`src/rtl/store_buffer_pkg.sv`:
```
// Shared constants and types for the write-back store buffer.
package store_buffer_pkg;

  localparam int SB_WORD_WIDTH = 32;
  localparam int SB_DEPTH      = 4;

  // One buffered store as seen at the memory side (word-aligned address).
  typedef struct packed {
    logic [SB_WORD_WIDTH-1:0] addr;
    logic [SB_WORD_WIDTH-1:0] data;
  } sb_entry_t;

  // Pointer and occupancy widths for a buffer of the given depth.
  function automatic int sb_ptr_w(input int depth);
    return $clog2(depth);
  endfunction

  function automatic int sb_cnt_w(input int depth);
    return $clog2(depth + 1);
  endfunction

endpackage

```
`src/rtl/store_buffer_if.sv`:
```
// CPU data port and data-memory port of the store buffer, bundled.
// slave = the store buffer itself, master = cpu/memory environment.
interface store_buffer_if import store_buffer_pkg::*; #(
  parameter int W = SB_WORD_WIDTH
);
  logic         load_en;
  logic [W-1:0] l_addr;
  logic [W-1:0] l_data;
  logic         store_en;
  logic [W-1:0] s_addr;
  logic [W-1:0] s_data;
  logic         stall;
  logic [W-1:0] mem_rd_addr;
  logic [W-1:0] mem_rd_data;
  logic         mem_wr_en;
  logic [W-1:0] mem_wr_addr;
  logic [W-1:0] mem_wr_data;
  logic         mem_wr_ready;
  logic         empty;
  logic         full;

  modport slave (
    input  load_en, l_addr, store_en, s_addr, s_data, mem_rd_data, mem_wr_ready,
    output l_data, stall, mem_rd_addr, mem_wr_en, mem_wr_addr, mem_wr_data, empty, full
  );

  modport master (
    output load_en, l_addr, store_en, s_addr, s_data, mem_rd_data, mem_wr_ready,
    input  l_data, stall, mem_rd_addr, mem_wr_en, mem_wr_addr, mem_wr_data, empty, full
  );
endinterface

```
`src/rtl/store_buffer_fwd.sv`:
```
// Load-forwarding lookup: per-entry validity + word-address compare,
// then youngest-match select walking from head towards tail.
module sb_fwd_match import store_buffer_pkg::*; #(
  parameter int W     = SB_WORD_WIDTH,
  parameter int DEPTH = SB_DEPTH,
  parameter int PTR_W = sb_ptr_w(DEPTH),
  parameter int CNT_W = sb_cnt_w(DEPTH)
) (
  input  logic [DEPTH-1:0][W-3:0] i_addr,    // stored word addresses
  input  logic [DEPTH-1:0][W-1:0] i_data,
  input  logic [PTR_W-1:0]        i_head,
  input  logic [CNT_W-1:0]        i_count,
  input  logic [W-3:0]            i_ld_addr, // load word address
  output logic                    o_hit,
  output logic [W-1:0]            o_data
);

  logic [DEPTH-1:0][PTR_W-1:0] w_age;
  logic [DEPTH-1:0]            w_match;

  // Slot age relative to head decides validity; pointers wrap naturally
  // because DEPTH is a power of two.
  for (genvar g = 0; g < DEPTH; g++) begin : g_ent
    assign w_age[g]   = PTR_W'(g) - i_head;
    assign w_match[g] = (CNT_W'(w_age[g]) < i_count) && (i_addr[g] == i_ld_addr);
  end

  // Scan oldest to youngest; the last match seen is the youngest store.
  always_comb begin
    logic [PTR_W-1:0] idx;
    idx    = '0;
    o_hit  = 1'b0;
    o_data = '0;
    for (int k = 0; k < DEPTH; k++) begin
      idx = i_head + PTR_W'(k);
      if (w_match[idx]) begin
        o_hit  = 1'b1;
        o_data = i_data[idx];
      end
    end
  end

endmodule

```
`src/rtl/store_buffer.sv`:
```
// Write-back store buffer: stores enter a DEPTH-entry FIFO in one cycle and
// drain to memory through a ready handshake; loads forward from the youngest
// matching buffered store, otherwise take memory read data.
module store_buffer import store_buffer_pkg::*; #(
  parameter int W     = SB_WORD_WIDTH,
  parameter int DEPTH = SB_DEPTH
) (
  input logic           clk,
  input logic           rst,   // async, active low
  store_buffer_if.slave bus
);

  localparam int PTR_W = sb_ptr_w(DEPTH);
  localparam int CNT_W = sb_cnt_w(DEPTH);

  logic [DEPTH-1:0][W-3:0] r_addr;
  logic [DEPTH-1:0][W-1:0] r_data;
  logic [PTR_W-1:0]        r_head;
  logic [PTR_W-1:0]        r_tail;
  logic [CNT_W-1:0]        r_count;

  logic         w_full;
  logic         w_empty;
  logic         w_stall;
  logic         w_push;
  logic         w_pop;
  logic         w_hit;
  logic [W-1:0] w_fwd_data;
  logic         w_unused;

  assign w_full  = (r_count == CNT_W'(DEPTH));
  assign w_empty = (r_count == '0);
  // Full is only a stall if memory is not freeing a slot this same edge.
  assign w_stall = bus.store_en & w_full & ~bus.mem_wr_ready;
  assign w_pop   = ~w_empty & bus.mem_wr_ready;
  assign w_push  = bus.store_en & ~w_stall;

  // Byte offsets are irrelevant for word-only accesses.
  assign w_unused = ^{bus.l_addr[1:0], bus.s_addr[1:0]};

  // Pointer and occupancy bookkeeping; reset discards all entries.
  always_ff @(posedge clk or negedge rst) begin
    if (!rst) begin
      r_head  <= '0;
      r_tail  <= '0;
      r_count <= '0;
    end else begin
      if (w_pop)  r_head <= r_head + 1'b1;
      if (w_push) r_tail <= r_tail + 1'b1;
      case ({w_push, w_pop})
        2'b10:   r_count <= r_count + 1'b1;
        2'b01:   r_count <= r_count - 1'b1;
        default: r_count <= r_count;
      endcase
    end
  end

  // Entry storage is not reset; only slots inside head..head+count-1 matter.
  always_ff @(posedge clk) begin
    if (w_push) begin
      r_addr[r_tail] <= bus.s_addr[W-1:2];
      r_data[r_tail] <= bus.s_data;
    end
  end

  sb_fwd_match #(
    .W     (W),
    .DEPTH (DEPTH),
    .PTR_W (PTR_W),
    .CNT_W (CNT_W)
  ) u_fwd (
    .i_addr    (r_addr),
    .i_data    (r_data),
    .i_head    (r_head),
    .i_count   (r_count),
    .i_ld_addr (bus.l_addr[W-1:2]),
    .o_hit     (w_hit),
    .o_data    (w_fwd_data)
  );

  // Forwarding uses pre-edge state, so a store pushed this cycle is not seen.
  assign bus.l_data      = (bus.load_en && w_hit) ? w_fwd_data : bus.mem_rd_data;
  assign bus.mem_rd_addr = {bus.l_addr[W-1:2], 2'b00};
  assign bus.mem_wr_en   = ~w_empty;
  assign bus.mem_wr_addr = {r_addr[r_head], 2'b00};
  assign bus.mem_wr_data = r_data[r_head];
  assign bus.stall       = w_stall;
  assign bus.empty       = w_empty;
  assign bus.full        = w_full;

endmodule
```
`src/flat_wrapper.sv`:
```
// flat-port wrapper written by rule: the top's interface ports become plain ports
module store_buffer_flat import store_buffer_pkg::*;
#(
  parameter int W     = SB_WORD_WIDTH,
  parameter int DEPTH = SB_DEPTH
)
  (clk, rst, bus_load_en, bus_l_addr, bus_store_en, bus_s_addr, bus_s_data, bus_mem_rd_data, bus_mem_wr_ready, bus_l_data, bus_stall, bus_mem_rd_addr, bus_mem_wr_en, bus_mem_wr_addr, bus_mem_wr_data, bus_empty, bus_full);
  store_buffer_if #(.W(W)) bus_i ();
  input logic clk;
  input logic rst;
  input wire logic [$bits(bus_i.load_en)-1:0] bus_load_en;
  input wire logic [$bits(bus_i.l_addr)-1:0] bus_l_addr;
  input wire logic [$bits(bus_i.store_en)-1:0] bus_store_en;
  input wire logic [$bits(bus_i.s_addr)-1:0] bus_s_addr;
  input wire logic [$bits(bus_i.s_data)-1:0] bus_s_data;
  input wire logic [$bits(bus_i.mem_rd_data)-1:0] bus_mem_rd_data;
  input wire logic [$bits(bus_i.mem_wr_ready)-1:0] bus_mem_wr_ready;
  output wire logic [$bits(bus_i.l_data)-1:0] bus_l_data;
  output wire logic [$bits(bus_i.stall)-1:0] bus_stall;
  output wire logic [$bits(bus_i.mem_rd_addr)-1:0] bus_mem_rd_addr;
  output wire logic [$bits(bus_i.mem_wr_en)-1:0] bus_mem_wr_en;
  output wire logic [$bits(bus_i.mem_wr_addr)-1:0] bus_mem_wr_addr;
  output wire logic [$bits(bus_i.mem_wr_data)-1:0] bus_mem_wr_data;
  output wire logic [$bits(bus_i.empty)-1:0] bus_empty;
  output wire logic [$bits(bus_i.full)-1:0] bus_full;
  assign bus_i.load_en = bus_load_en;
  assign bus_i.l_addr = bus_l_addr;
  assign bus_i.store_en = bus_store_en;
  assign bus_i.s_addr = bus_s_addr;
  assign bus_i.s_data = bus_s_data;
  assign bus_i.mem_rd_data = bus_mem_rd_data;
  assign bus_i.mem_wr_ready = bus_mem_wr_ready;
  assign bus_l_data = bus_i.l_data;
  assign bus_stall = bus_i.stall;
  assign bus_mem_rd_addr = bus_i.mem_rd_addr;
  assign bus_mem_wr_en = bus_i.mem_wr_en;
  assign bus_mem_wr_addr = bus_i.mem_wr_addr;
  assign bus_mem_wr_data = bus_i.mem_wr_data;
  assign bus_empty = bus_i.empty;
  assign bus_full = bus_i.full;
  store_buffer #(.W(W), .DEPTH(DEPTH)) u_core (.clk(clk), .rst(rst), .bus(bus_i));
endmodule
```
`config.mk`:
```
export PLATFORM = ihp-sg13g2
export DESIGN_NAME = store_buffer_flat
export DESIGN_NICKNAME = d
export VERILOG_FILES = /design/src/rtl/store_buffer_pkg.sv /design/src/rtl/store_buffer_if.sv /design/src/rtl/store_buffer_fwd.sv /design/src/rtl/store_buffer.sv /design/src/flat_wrapper.sv
export SDC_FILE = /design/constraint.sdc
export NUM_CORES = 1
export LEC_CHECK = 0
export BUFFER_PORTS_ARGS = -buffer_cell sg13g2_buf_2
export CAP_MARGIN = 5
export CORE_UTILIZATION = 64
export DETAILED_ROUTE_END_ITERATION = 12
export MAX_ROUTING_LAYER = Metal4
export PLACE_DENSITY = 0.87
export SLEW_MARGIN = 20
export SYNTH_ARGS = -nofsm -noshare
export SYNTH_HDL_FRONTEND = slang
export SYNTH_SLANG_ARGS = --single-unit
```
`constraint.sdc`:
```
create_clock -name clk -period 3.7 [get_ports clk]
set_clock_uncertainty 0.15 [all_clocks]
set_input_delay 0.74 -clock clk [delete_from_list [all_inputs] [get_ports clk]]
set_output_delay 0.74 -clock clk [all_outputs]
set_load 0.02 [all_outputs]
```
# Word level (Yosys, flattened, before mapping)
# Index checks and enable logic that the tools add are counted.
[classes] n_lt_le_gt_ge=10 mux=34 addsub=10 reduce_logical=8 eq_ne=7 n_bitwise=7
[ops] operator="32-bit 2-to-1 mux" n=10
[ops] operator="32-bit binary-select mux with 2-bit select" n=4
[ops] operator="128-bit bitwise mux" n=1
[ops] operator="120-bit bitwise mux" n=1
[ops] operator="30-bit equality test" n=4
[ops] operator="32-bit demux with 2-bit select" n=1
[ops] operator="30-bit binary-select mux with 2-bit select" n=1
[ops] operator="30-bit demux with 2-bit select" n=1
[ops] operator="30-bit 2-to-1 mux" n=2
[ops] operator="2-bit by 3-bit less-than comparator with 1-bit output, second input constant" n=5
[ops] operator="2-bit by 3-bit less-than comparator with 1-bit output" n=4
[ops] operator="1-bit binary-select mux with 2-bit select" n=4
[ops] operator="1-bit 2-to-1 mux" n=8
[ops] operator="1-bit logical AND" n=6
[ops] operator="3-bit one-hot mux with 2 select lines" n=1
[ops] operator="2-bit by 1-bit adder with 2-bit output, second input constant" n=2
[ops] operator="2-bit adder, second input constant" n=2
[ops] operator="1-bit bitwise AND" n=4
[ops] operator="1-bit by 2-bit subtractor with 2-bit output, first input constant" n=2
[ops] operator="2-bit subtractor, first input constant" n=2
[ops] operator="3-bit by 1-bit adder with 3-bit output, second input constant" n=1
[ops] operator="3-bit equality test, second input constant" n=1
[ops] operator="3-bit logical NOT" n=1
[ops] operator="1-bit NOT" n=3
[ops] operator="other kinds (5)" n=5
[totals] reg_bits=255 elab_cells=87

# Depth between registers and ports, before layout
# Gate-level depths: netlist of run 1.
[depth] word_depth=11 mapped_depth=12 ltp_nobuf=9

# Modules after synthesis
# A second synthesis of run 1 with hierarchy kept.
[unflattened] cells_unflattened=1242 hier_area_um2=28206.4
[by_module_without_submodules] mod="store_buffer" instances=1 area_each_um2=22010.4 cells_per_inst=727 seq_area_each_um2=12492.1
[by_module_without_submodules] mod="sb_fwd_match" instances=1 area_each_um2=6196.0 cells_per_inst=515 seq_area_each_um2=0.0

# Worst setup path after synthesis of run 1
# OpenSTA, ideal clock, no wires.
[synth_path] kind="input to output" startpoint="input port bus_l_addr[27]" endpoint="output port bus_l_data[0]" required_ns=2.810 cell_stages=11 t_arrival_ns=2.130 setup_slack_ns=0.680 path_cell_list="buf_8 > xnor2_1 > nand4_1 > or4_1 > nor4_2 > nor2b_1 > buf_8 > buf_8 > a22oi_1 > and3_1 > o21ai_1"
[synth_between] elab_chain_cells=10
[synth_lines] element="start: declaration" line="flat_wrapper.sv:12" source="input wire logic [$bits(bus_i.l_addr)-1:0] bus_l_addr;"
[synth_lines] element="30-bit equality test" line="store_buffer_fwd.sv:25" source="assign w_match[g] = (CNT_W'(w_age[g]) < i_count) && (i_addr[g] == i_ld_addr);"
[synth_lines] element="1-bit logical AND" line="store_buffer_fwd.sv:25"
[synth_lines] element="1-bit binary-select mux with 2-bit select" line="store_buffer_fwd.sv:36" source="if (w_match[idx]) begin"
[synth_lines] element="1-bit 2-to-1 mux (implied by the code)" line="store_buffer_fwd.sv:36"
[synth_lines] element="1-bit 2-to-1 mux (4 in a row)" line="store_buffer_fwd.sv:36"
[synth_lines] element="1-bit logical AND" line="store_buffer.sv:82" source="assign bus.l_data = (bus.load_en && w_hit) ? w_fwd_data : bus.mem_rd_data;"
[synth_lines] element="32-bit 2-to-1 mux *" line="store_buffer.sv:82"
[synth_lines] element="end: declaration" line="flat_wrapper.sv:18" source="output wire logic [$bits(bus_i.l_data)-1:0] bus_l_data;"
# Every way passes the cells marked *; elsewhere a longest branch is shown, timed or not. The select of a mux whose other input is x is not followed.

# Worst setup path after layout of run 1
[layout_path] startpoint="input port bus_l_addr[4]" endpoint="output port bus_l_data[0]"
# Same word-level chain as after synthesis.

==> impl_metrics.json, run 1 <==
{
  "status": "complete, no violations",
  "worstHoldPathCells": 1,
  "avgSynthCellArea_um2": 20.9,
  "ant_nets": 0,
  "syn_to_final_growth_pct": 13.8,
  "cp.required_ps": 2810,
  "pin_count": 265,
  "gp_congestion": 0.719,
  "grt_util_all_layers": 0.190,
  "dr.pass1.iters": 5,
  "cts-root-buf": "buf_8",
  "maxSlewViolCount": 0,
  "start_util": 0.647,
  "rr_worst_depth": 11,
  "post-route-drc-count": 0,
  "maxSlewHeadroom": 0.835,
  "vdd_drop_max_mv": 8.56,
  "fp.dieH_um": 260,
  "tightest_slew_ps": 413,
  "ys_seq_area_frac": 0.386,
  "ys_seq_elements": 255,
  "drv_cap": 0,
  "numCtsBuffers": 41,
  "clock-sinks": 255,
  "via_per_inst": 6.88,
  "synth_comb_area_leader": "multiplexers",
  "wire_per_inst_um": 35.6,
  "nWellTaps": 0,
  "setup_viol": 0,
  "synthSimpleGateAreaFrac": 0.114,
  "synth_warnings": 1,
  "dp_cells": 2002,
  "critPathLaunchType": "input port",
  "cts.path.max_buffers": 3,
  "fp-row-count": 59,
  "vias": 14062,
  "netlist.area_leader.share": 0.386,
  "core_region_area_um2": 50000,
  "overflow": 0,
  "hold_violations": 0,
  "drt-total-wl_mm": 72.8,
  "die_x_um": 260,
  "clk_pin_slew_ps": 20,
  "nets": 2179,
  "grt_start_max_net_pins": 9,
  "power_density_nw_per_um2": 425,
  "crit_arrival_ps": 2750,
  "grt_pass1_vias": 14374,
  "synth_cells": 1550,
  "synth_cell_types": 35,
  "synth.largest_area_cell": "dfrbpq_1",
  "drt_iter0_drc": 1056,
  "synth_area_leaders": "dfrbpq_1, mux2_1, mux4_1",
  "drv_fanout": 0,
  "cp-end-kind": "output pin",
  "worstPathMaxFanout": 8,
  "fin_crit_ps": 3640,
  "synth_compound_area_frac": 0.0511,
  "synthXorXnorAreaFrac": 0.0561,
  "leakage_nw": 1110,
  "hp-class": "reg -> reg",
  "antenna_found_initial": 0,
  "synthMuxAreaShare": 0.303,
  "grt_first_pass_wirelength_mm": 109,
  "synth_ff_type": "dfrbpq_1",
  "rsz0062_at_grt": "true",
  "cts_tree": "built",
  "dp_hpwl_mm": 58.0,
  "power.total_mw": 15.6,
  "diodes": 0,
  "worst-setup-path-type": "in -> out",
  "fmax_ghz": 0.274,
  "layout-drive-gt1-share": 0.171,
  "htree_levels": 3,
  "period_share": 0.985,
  "syn_area_um2": 32300,
  "fill_cells": 2025,
  "die_area_um2": 67500,
  "insertion_delay_ps": 290,
  "instances_no_fill": 2045,
  "port_buffers": 256
}
## report_power, final
group / switching [mW] / internal [mW] / total (mW)
clock: 0.799 / 1.43 / 2.23
combinational: 3.14 / 3.66 / 6.80
sequential: 0.950 / 5.66 / 6.61
## path summary, 6_finish.rpt
| kind | end | start | slack, ps |
|---|---|---|---|
| setup / recovery | bus_l_data[0] | bus_l_addr[4] | 60 |
| hold / removal | u_core.r_tail[0] | u_core.r_tail[0] | 170 |
| setup reg to reg | u_core.r_addr[55] | u_core.r_count[0] | 1390 |
| hold reg to reg | u_core.r_tail[0] | u_core.r_tail[0] | 170 |
| max in group asynchronous | u_core.r_head[1] | rst | 2820 |
| min in group asynchronous | u_core.r_tail[1] | rst | 560 |
## cells by family after synthesis
group	Yosys count
AND/OR/NAND/NOR	343
multiplexers	437
XOR/XNOR	125
flip-flops	255
AO/OA/AOI/OAI	149
other	2
buffers and inverters	239
## final cells by class
cell class / instances / area, um^2 / area share
tie cells: 252 / 1830 / 0.0497
clock inverters: 1 / 5.44 / 0.000148
flip-flops and latches: 255 / 12500 / 0.339
repair buffers: 433 / 3810 / 0.104
inverters: 9 / 50.8 / 0.00138
clock buffers: 41 / 1660 / 0.0452
multi-input cells: 1054 / 17000 / 0.461
## per-stage QoR
step | utilization | hold slack (ps) | setup slack (ps) | TNS [ps] | instance area (um^2)
floorplan | - | 159 | 680 | 0 | 34200
global placement | 0.702 | 151 | 148 | 0 | 35100
detailed placement | 0.702 | 161 | 96.3 | 0 | 35100
CTS | 0.735 | 168 | 87.3 | 0 | 36800
global route | 0.736 | 188 | -5.97 | -5.97 | 36800
finish | 0.736 | 173 | 56.8 | 0 | 36800
## per-layer routing
layer,wire [um],global-route usage,up-vias,part of all wire
Metal1,-,-,6779,-
Metal2,36300,0.340,6572,0.50
Metal3,31800,0.212,711,0.44
Metal4,4770,0.0129,0,0.066
Metal5,0,-,-,0
## flip-flops by register name (all words and copies together), names as in the netlist
name	flops
u_core.r_addr	120
u_core.r_count	3
u_core.r_data	128
u_core.r_head	2
u_core.r_tail	2
## worst max-delay path, cell delays in order
cell and delay (ps):
buf_2 100, xnor2_1 280, nand4_1 190, or4_1 270
nor3_2 160, mux4_1 220, buf_8 100, buf_1 170
a221oi_1 70, and3_1 90, o21ai_1 180, buf_2 170
## layout by cell type, fill, tap and decap left out, types with 34 or more instances in the layout
cell and n:
and3_1 64, nand2b_1 34, o21ai_1 41, mux4_1 93
a22oi_1 67, nand3_1 39, dfrbpq_1 255, xnor2_1 64
tiehi 248, nand4_1 35, xor2_1 61, buf_1 141
mux2_1 344, buf_2 281
## what timing repair did
action                     CTS  global route
setup endpoints to repair    0            29
hold buffers                 0             0
setup buffers                0             1
gates resized for setup      0            11
## synthesized netlist by cell type (all sizes together), types with 33 or more instances
library cell / instances
nand4: 35
xor2: 61
mux4: 93
a221oi: 33
and2: 33
nand3: 39
nand3b: 33
buf: 230
and3: 64
dfrbpq: 255
mux2: 344
a22oi: 67
xnor2: 64
o21ai: 41
nor4: 37
nand2b: 34
Power figures use the tool's default switching activity.
==> run 2: changes to the inputs <==
Settings changed: CORE_UTILIZATION 64 to 59, CTS_BUF_LIST set to sg13g2_buf_16, PLACE_DENSITY 0.87 to 0.8.
Clock period 3.7 ns to 3.5 ns, I/O delays scaled along.
==> run 2 against run 1 <==
Hold slack worse by 5.6 ps. Via count is 2.4% lower. First-iteration DRC count is 10% lower. Final cell count is 0.98% higher. Utilization is 4.4 points lower. Die area is 7.3% higher. Sequential power is 5.6% higher. Total power is 7.2% higher. Clock power is 16% higher. Combinational power is 6.2% higher. Non-clock buffer count is 20 higher. Critical path type unchanged.
==> impl_metrics.json, run 2 (synthesis gave the netlist of run 1 again) <==
{
  "cts.path.max_buffers": 3,
  "syn_to_final_growth_pct": 15.3,
  "instances_no_fill": 2065,
  "slowest_stage": "nand4_1",
  "hp-class": "reg -> reg",
  "maxSlewHeadroom": 0.822,
  "diodes": 0,
  "post-route-cell-area_um2": 37300,
  "fmax_ghz": 0.295,
  "crit_cells": 15,
  "worstPathMaxFanout": 8,
  "dpl_cell_area_um2": 35300,
  "clk_pin_slew_ps": 20,
  "grt_first_pass_wirelength_mm": 108,
  "cts_tree": "built",
  "worst-setup-path-type": "in -> out",
  "metal3_usage": 0.207,
  "crit_family": "buffers and inverters",
  "clock-sinks": 255,
  "vias": 13721,
  "leakage_nw": 1320,
  "grt_pass1_vias": 14182,
  "top_usage_layer": "Metal2",
  "wire_per_inst_um": 35.4,
  "drt_iter0_drc": 950,
  "dr.pass1.iters": 6,
  "core_region_area_um2": 53900,
  "ant_nets": 0,
  "grt_start_max_net_pins": 9,
  "layout-drive-gt1-share": 0.177,
  "r2r-start": "u_core.r_count[0]",
  "status": "complete, no violations",
  "die_x_um": 269,
  "post-route-drc-count": 0,
  "cp-end-kind": "output pin",
  "mostFrequentLayoutCell": "mux2_1",
  "largest_register": "u_core.r_data",
  "crit_chain": "buf_2, xor2_1, buf_1, nor4_1, nand4_1, buf_2, nor4_2, a22oi_1, buf_8, buf_8, buf_2, nand3b_1, and3_1, o21ai_1, buf_2",
  "critPathBufInv": 7,
  "reg_top3": "u_core.r_data: 128 flops, u_core.r_addr: 120 flops, u_core.r_count: 3 flops",
  "rr_worst_depth": 11,
  "vdd_drop_max_mv": 5.63,
  "gp_congestion": 0.700,
  "start_util": 0.600,
  "hold_violations": 0,
  "min_from": "u_core.r_tail[0]",
  "grt_util_metal2": 0.310,
  "setup_viol": 0,
  "cp_common_cell": "buf_2",
  "fp-row-count": 61,
  "drv_fanout": 0,
  "worstHoldPathCells": 1,
  "grt_util_all_layers": 0.178,
  "dp_cells": 2013,
  "dp_hpwl_mm": 57.9,
  "critPathLaunchType": "input port",
  "via_per_inst": 6.64,
  "hold_buffers": 0,
  "drt-total-wl_mm": 73.1,
  "period_share": 0.969,
  "die_area_um2": 72400,
  "max_stage_delay_ps": 150,
  "tightest_slew_ps": 448,
  "insertion_delay_ps": 260,
  "cp.required_ps": 2650,
  "htree_levels": 3,
  "fill_cells": 2398,
  "use_metal4": 0.00889,
  "crit_start": "bus_l_addr[3]",
  "pin_count": 265,
  "final_cell_mix": "mux2_1, buf_2, dfrbpq_1",
  "crit_arrival_ps": 2540,
  "nets": 2199,
  "largest_reg_flops": 128,
  "port_buffers": 256,
  "cts-root-buf": "buf_16",
  "fin_crit_ps": 3390,
  "power_density_nw_per_um2": 450,
  "antenna_found_initial": 0,
  "drv_cap": 0,
  "maxSlewViolCount": 0,
  "numCtsBuffers": 41,
  "nWellTaps": 0,
  "overflow": 0,
  "fp.dieH_um": 269
}
run 2: cell type report:
class / count / area, um^2 / area share
inverter: 9 / 50.8 / 0.00136
timing repair buffer: 453 / 4100 / 0.110
multi-input combinational: 1054 / 17000 / 0.455
sequential: 255 / 12500 / 0.335
tie: 252 / 1830 / 0.0490
clock inverter: 1 / 5.44 / 0.000146
clock buffer: 41 / 1860 / 0.0499
run 2: where the power goes:
part | total [mW] | switching (mW) | internal (mW)
registers | 6.98 | 0.994 | 5.98
clock network | 2.58 | 0.872 | 1.71
logic | 7.22 | 3.31 | 3.92
total | 16.8 | 5.17 | 11.6
run 2: worst register-to-register path: cells and delay by family (launching register included):
family                 cells  stage delay (ps)
flip-flops                 1              190
multiplexers               1              240
AND/OR/NAND/NOR            6              940
buffers and inverters      4              780
run 2: repair_timing:
action,in CTS,in global routing
setup buffers,1,9
pin swaps,1,17
gates resized for setup,0,15
setup endpoints to repair,2,32
run 2: metal layers:
metal / vias to the layer above / wire (um)
Metal2: 6430 / 36600
Metal1: 6802 / -
Metal5: - / 0
Metal3: 489 / 33000
Metal4: 0 / 3510
run 2: final timing paths:
path / endpoint / slack, ps
max in group asynchronous: u_core.r_head[1] / 2630
worst max-delay path: bus_l_data[14] / 110
min in group asynchronous: u_core.r_tail[0] / 550
worst min register to register: u_core.r_tail[0] / 170
worst min-delay path: u_core.r_tail[0] / 170
worst max register to register: u_core.r_addr[44] / 1080
run 2: per-stage QoR:
stage	setup TNS [ps]	hold slack (ps)	utilization	setup slack [ps]	total power, mW
global route	-14.9	183	0.692	-5.36	17.5
finish	0	167	0.692	108	16.8
detailed placement	-29.8	160	0.654	-29.8	14.1
floorplan	0	159	-	560	12.1
global placement	0	152	0.654	67.1	13.8
CTS	0	167	0.689	10.8	16.7
==> run 3: changes to the inputs <==
--- a/config.mk
+++ b/config.mk
@@ -9,3 +9,3 @@
 export CAP_MARGIN = 5
-export CORE_UTILIZATION = 59
+export CORE_UTILIZATION = 54
 export CTS_BUF_LIST = sg13g2_buf_16
@@ -13,3 +13,3 @@
 export MAX_ROUTING_LAYER = Metal4
-export PLACE_DENSITY = 0.8
+export PLACE_DENSITY = 0.77
 export SLEW_MARGIN = 20
==> constraint.sdc (replaced) <==
create_clock -name clk -period 3 [get_ports clk]
set_clock_uncertainty 0.15 [all_clocks]
set_input_delay 0.6 -clock clk [delete_from_list [all_inputs] [get_ports clk]]
set_output_delay 0.6 -clock clk [all_outputs]
set_load 0.1 [all_outputs]
==> run 3 against run 2 <==
The flow now finishes with violations (negative setup slack). Hold slack better by 3.6 ps. Non-clock buffer count rose by 203. Register-to-register slack got worse by 380 ps. Combinational power is 63% higher. Clock power increased by 18%. Critical path type unchanged. Largest power group unchanged.
==> impl_metrics.json, run 3 (synthesis gave the netlist of run 1 again) <==
{
  "max_stage_delay_ps": 240,
  "layout_setup_ws_ps": -367,
  "htree_levels": 3,
  "rr_worst_depth": 11,
  "r2r-start": "u_core.r_count[0]",
  "layout-drive-gt1-share": 0.212,
  "post-route-drc-count": 0,
  "grt_util_metal2": 0.329,
  "hold_buffers": 0,
  "numCtsBuffers": 41,
  "cp.required_ps": 2250,
  "cts-root-buf": "buf_16",
  "cp-end-kind": "output pin",
  "crit_cells": 16,
  "metal3_usage": 0.199,
  "antenna_found_initial": 0,
  "leakage_nw": 1490,
  "gp_congestion": 0.668,
  "wire_per_inst_um": 35.7,
  "pin_count": 265,
  "cts_tree": "built",
  "fin_crit_ps": 3370,
  "grt_util_all_layers": 0.181,
  "die_x_um": 280,
  "vdd_drop_max_mv": 8.60,
  "use_metal4": 0.0109,
  "worstPathMaxFanout": 8,
  "r2r-end": "u_core.r_data[35]",
  "crit_start": "bus_l_addr[11]",
  "maxSlewHeadroom": 0.818,
  "grt_start_max_net_pins": 9,
  "slowest_stage": "o21ai_1",
  "drv_cap": 0,
  "tns_ps": -9090,
  "failed_checks": "negative setup slack",
  "post-route-cell-area_um2": 41600,
  "clk_pin_slew_ps": 20,
  "drt-total-wl_mm": 81.0,
  "crit_family": "buffers and inverters",
  "mostFrequentLayoutCell": "mux2_1",
  "cts.path.max_buffers": 3,
  "cp-endpoint": "bus_l_data[7]",
  "ant_nets": 0,
  "overflow": 0,
  "via_per_inst": 6.67,
  "drt_iter0_drc": 1108,
  "final_cell_mix": "mux2_1, buf_2, buf_1, dfrbpq_1, tiehi",
  "critPathLaunchType": "input port",
  "diodes": 0,
  "status": "finished, violations left",
  "maxSlewViolCount": 0,
  "core_region_area_um2": 59100,
  "setup_viol": 32,
  "power_density_nw_per_um2": 553,
  "nets": 2402,
  "crit_chain": "buf_16, buf_1, xor2_1, buf_1, buf_1, nor4_2, nand4_1, nor3_2, mux4_1, buf_8, buf_16, buf_8, a221oi_1, and3_1, o21ai_1, buf_16",
  "grt_first_pass_wirelength_mm": 119,
  "fmax_ghz": 0.297,
  "largest_reg_flops": 128,
  "hold_violations": 0,
  "fp-row-count": 64,
  "largest_register": "u_core.r_data",
  "nWellTaps": 0,
  "reg_top3": "u_core.r_data: 128 flops, u_core.r_addr: 120 flops, u_core.r_count: 3 flops",
  "port_buffers": 256,
  "tightest_slew_ps": 458,
  "holdWs_ps": 171,
  "dpl_cell_area_um2": 38300,
  "r2r_setup_slack_ps": 700,
  "clock-sinks": 255,
  "critPathBufInv": 8,
  "fp.dieH_um": 280,
  "rsz0062_at_grt": "true",
  "vias": 15133,
  "die_area_um2": 78200,
  "drv_fanout": 0,
  "syn_to_final_growth_pct": 28.6,
  "top_usage_layer": "Metal2",
  "fill_cells": 2468,
  "utilization": 0.704,
  "dr.pass1.iters": 5,
  "grt_pass1_vias": 15226,
  "insertion_delay_ps": 250,
  "period_share": 1.12,
  "start_util": 0.547,
  "worst-setup-path-type": "in -> out",
  "crit_arrival_ps": 2620,
  "hp-class": "reg -> reg",
  "power.total_mw": 23.0,
  "dp_hpwl_mm": 62.3
}
## run 3: cell count changes in the layout (fill, tap and decap cells not counted), moves of 3 or more
cell / delta
buf_2: -14
nor4_1: -18
buf_4: +17
buf_8: +40
buf_16: +48
nor3_2: +3
nor3_1: -3
buf_1: +112
nor4_2: +18
## run 3: layout make-up
cell class / instances / area, um^2 / area share
Clock buffer: 41 / 1860 / 0.0447
Clock inverter: 1 / 5.44 / 0.000131
Inverter: 9 / 54.4 / 0.00131
Multi-Input combinational cell: 1054 / 17200 / 0.413
Sequential cell: 255 / 12500 / 0.300
Tie cell: 252 / 1830 / 0.0440
Timing Repair Buffer: 656 / 8150 / 0.196
## run 3: stage by stage
step                setup slack [ps]  instances
finish                          -367       2268
global route                    -471       2268
CTS                             -186       2256
detailed placement              -301       2161
global placement                -236       2161
floorplan                       -371       1800
## run 3: worst min-delay path by stage
stage | from | end | slack, ps | depth (start not counted)
4_1_cts | u_core.r_tail[1] | u_core.r_tail[1] | 170 | 1
3_3_place_gp | u_core.r_tail[0] | u_core.r_tail[0] | 150 | 1
3_5_place_dp | u_core.r_tail[1] | u_core.r_tail[1] | 170 | 1
2_1_floorplan | u_core.r_data[126] | u_core.r_data[126] | 160 | 1
6_report | u_core.r_tail[1] | u_core.r_tail[1] | 170 | 1
5_1_grt | u_core.r_data[126] | u_core.r_data[126] | 200 | 1
## run 3: routing by layer
metal | vias up | routed length (um) | share of wire
Metal5 | - | 0 | 0
Metal4 | 0 | 5700 | 0.070
Metal3 | 829 | 34700 | 0.43
Metal2 | 7068 | 40600 | 0.50
Metal1 | 7236 | - | -
## run 3: repair_timing
item	in CTS	in global routing
pin swaps	91	38
resized for setup	77	23
setup buffers	54	14
endpoints found under the setup margin	32	32
## run 3: report_power, final
group | switching [mW] | internal, mW
clock network | 1.04 | 1.99
logic | 6.73 | 5.02
registers | 1.23 | 6.98
total | 9.00 | 14.0
## run 3: worst reg2reg max path: stages, from the launching register on
cell,delay (ps)
dfrbpq_1,180
buf_1,150
nor2_1,130
and2_1,200
and3_1,210
nand2b_1,140
inv_1,80
nand2_1,70
or2_1,140
buf_2,210
buf_1,290
mux2_1,230
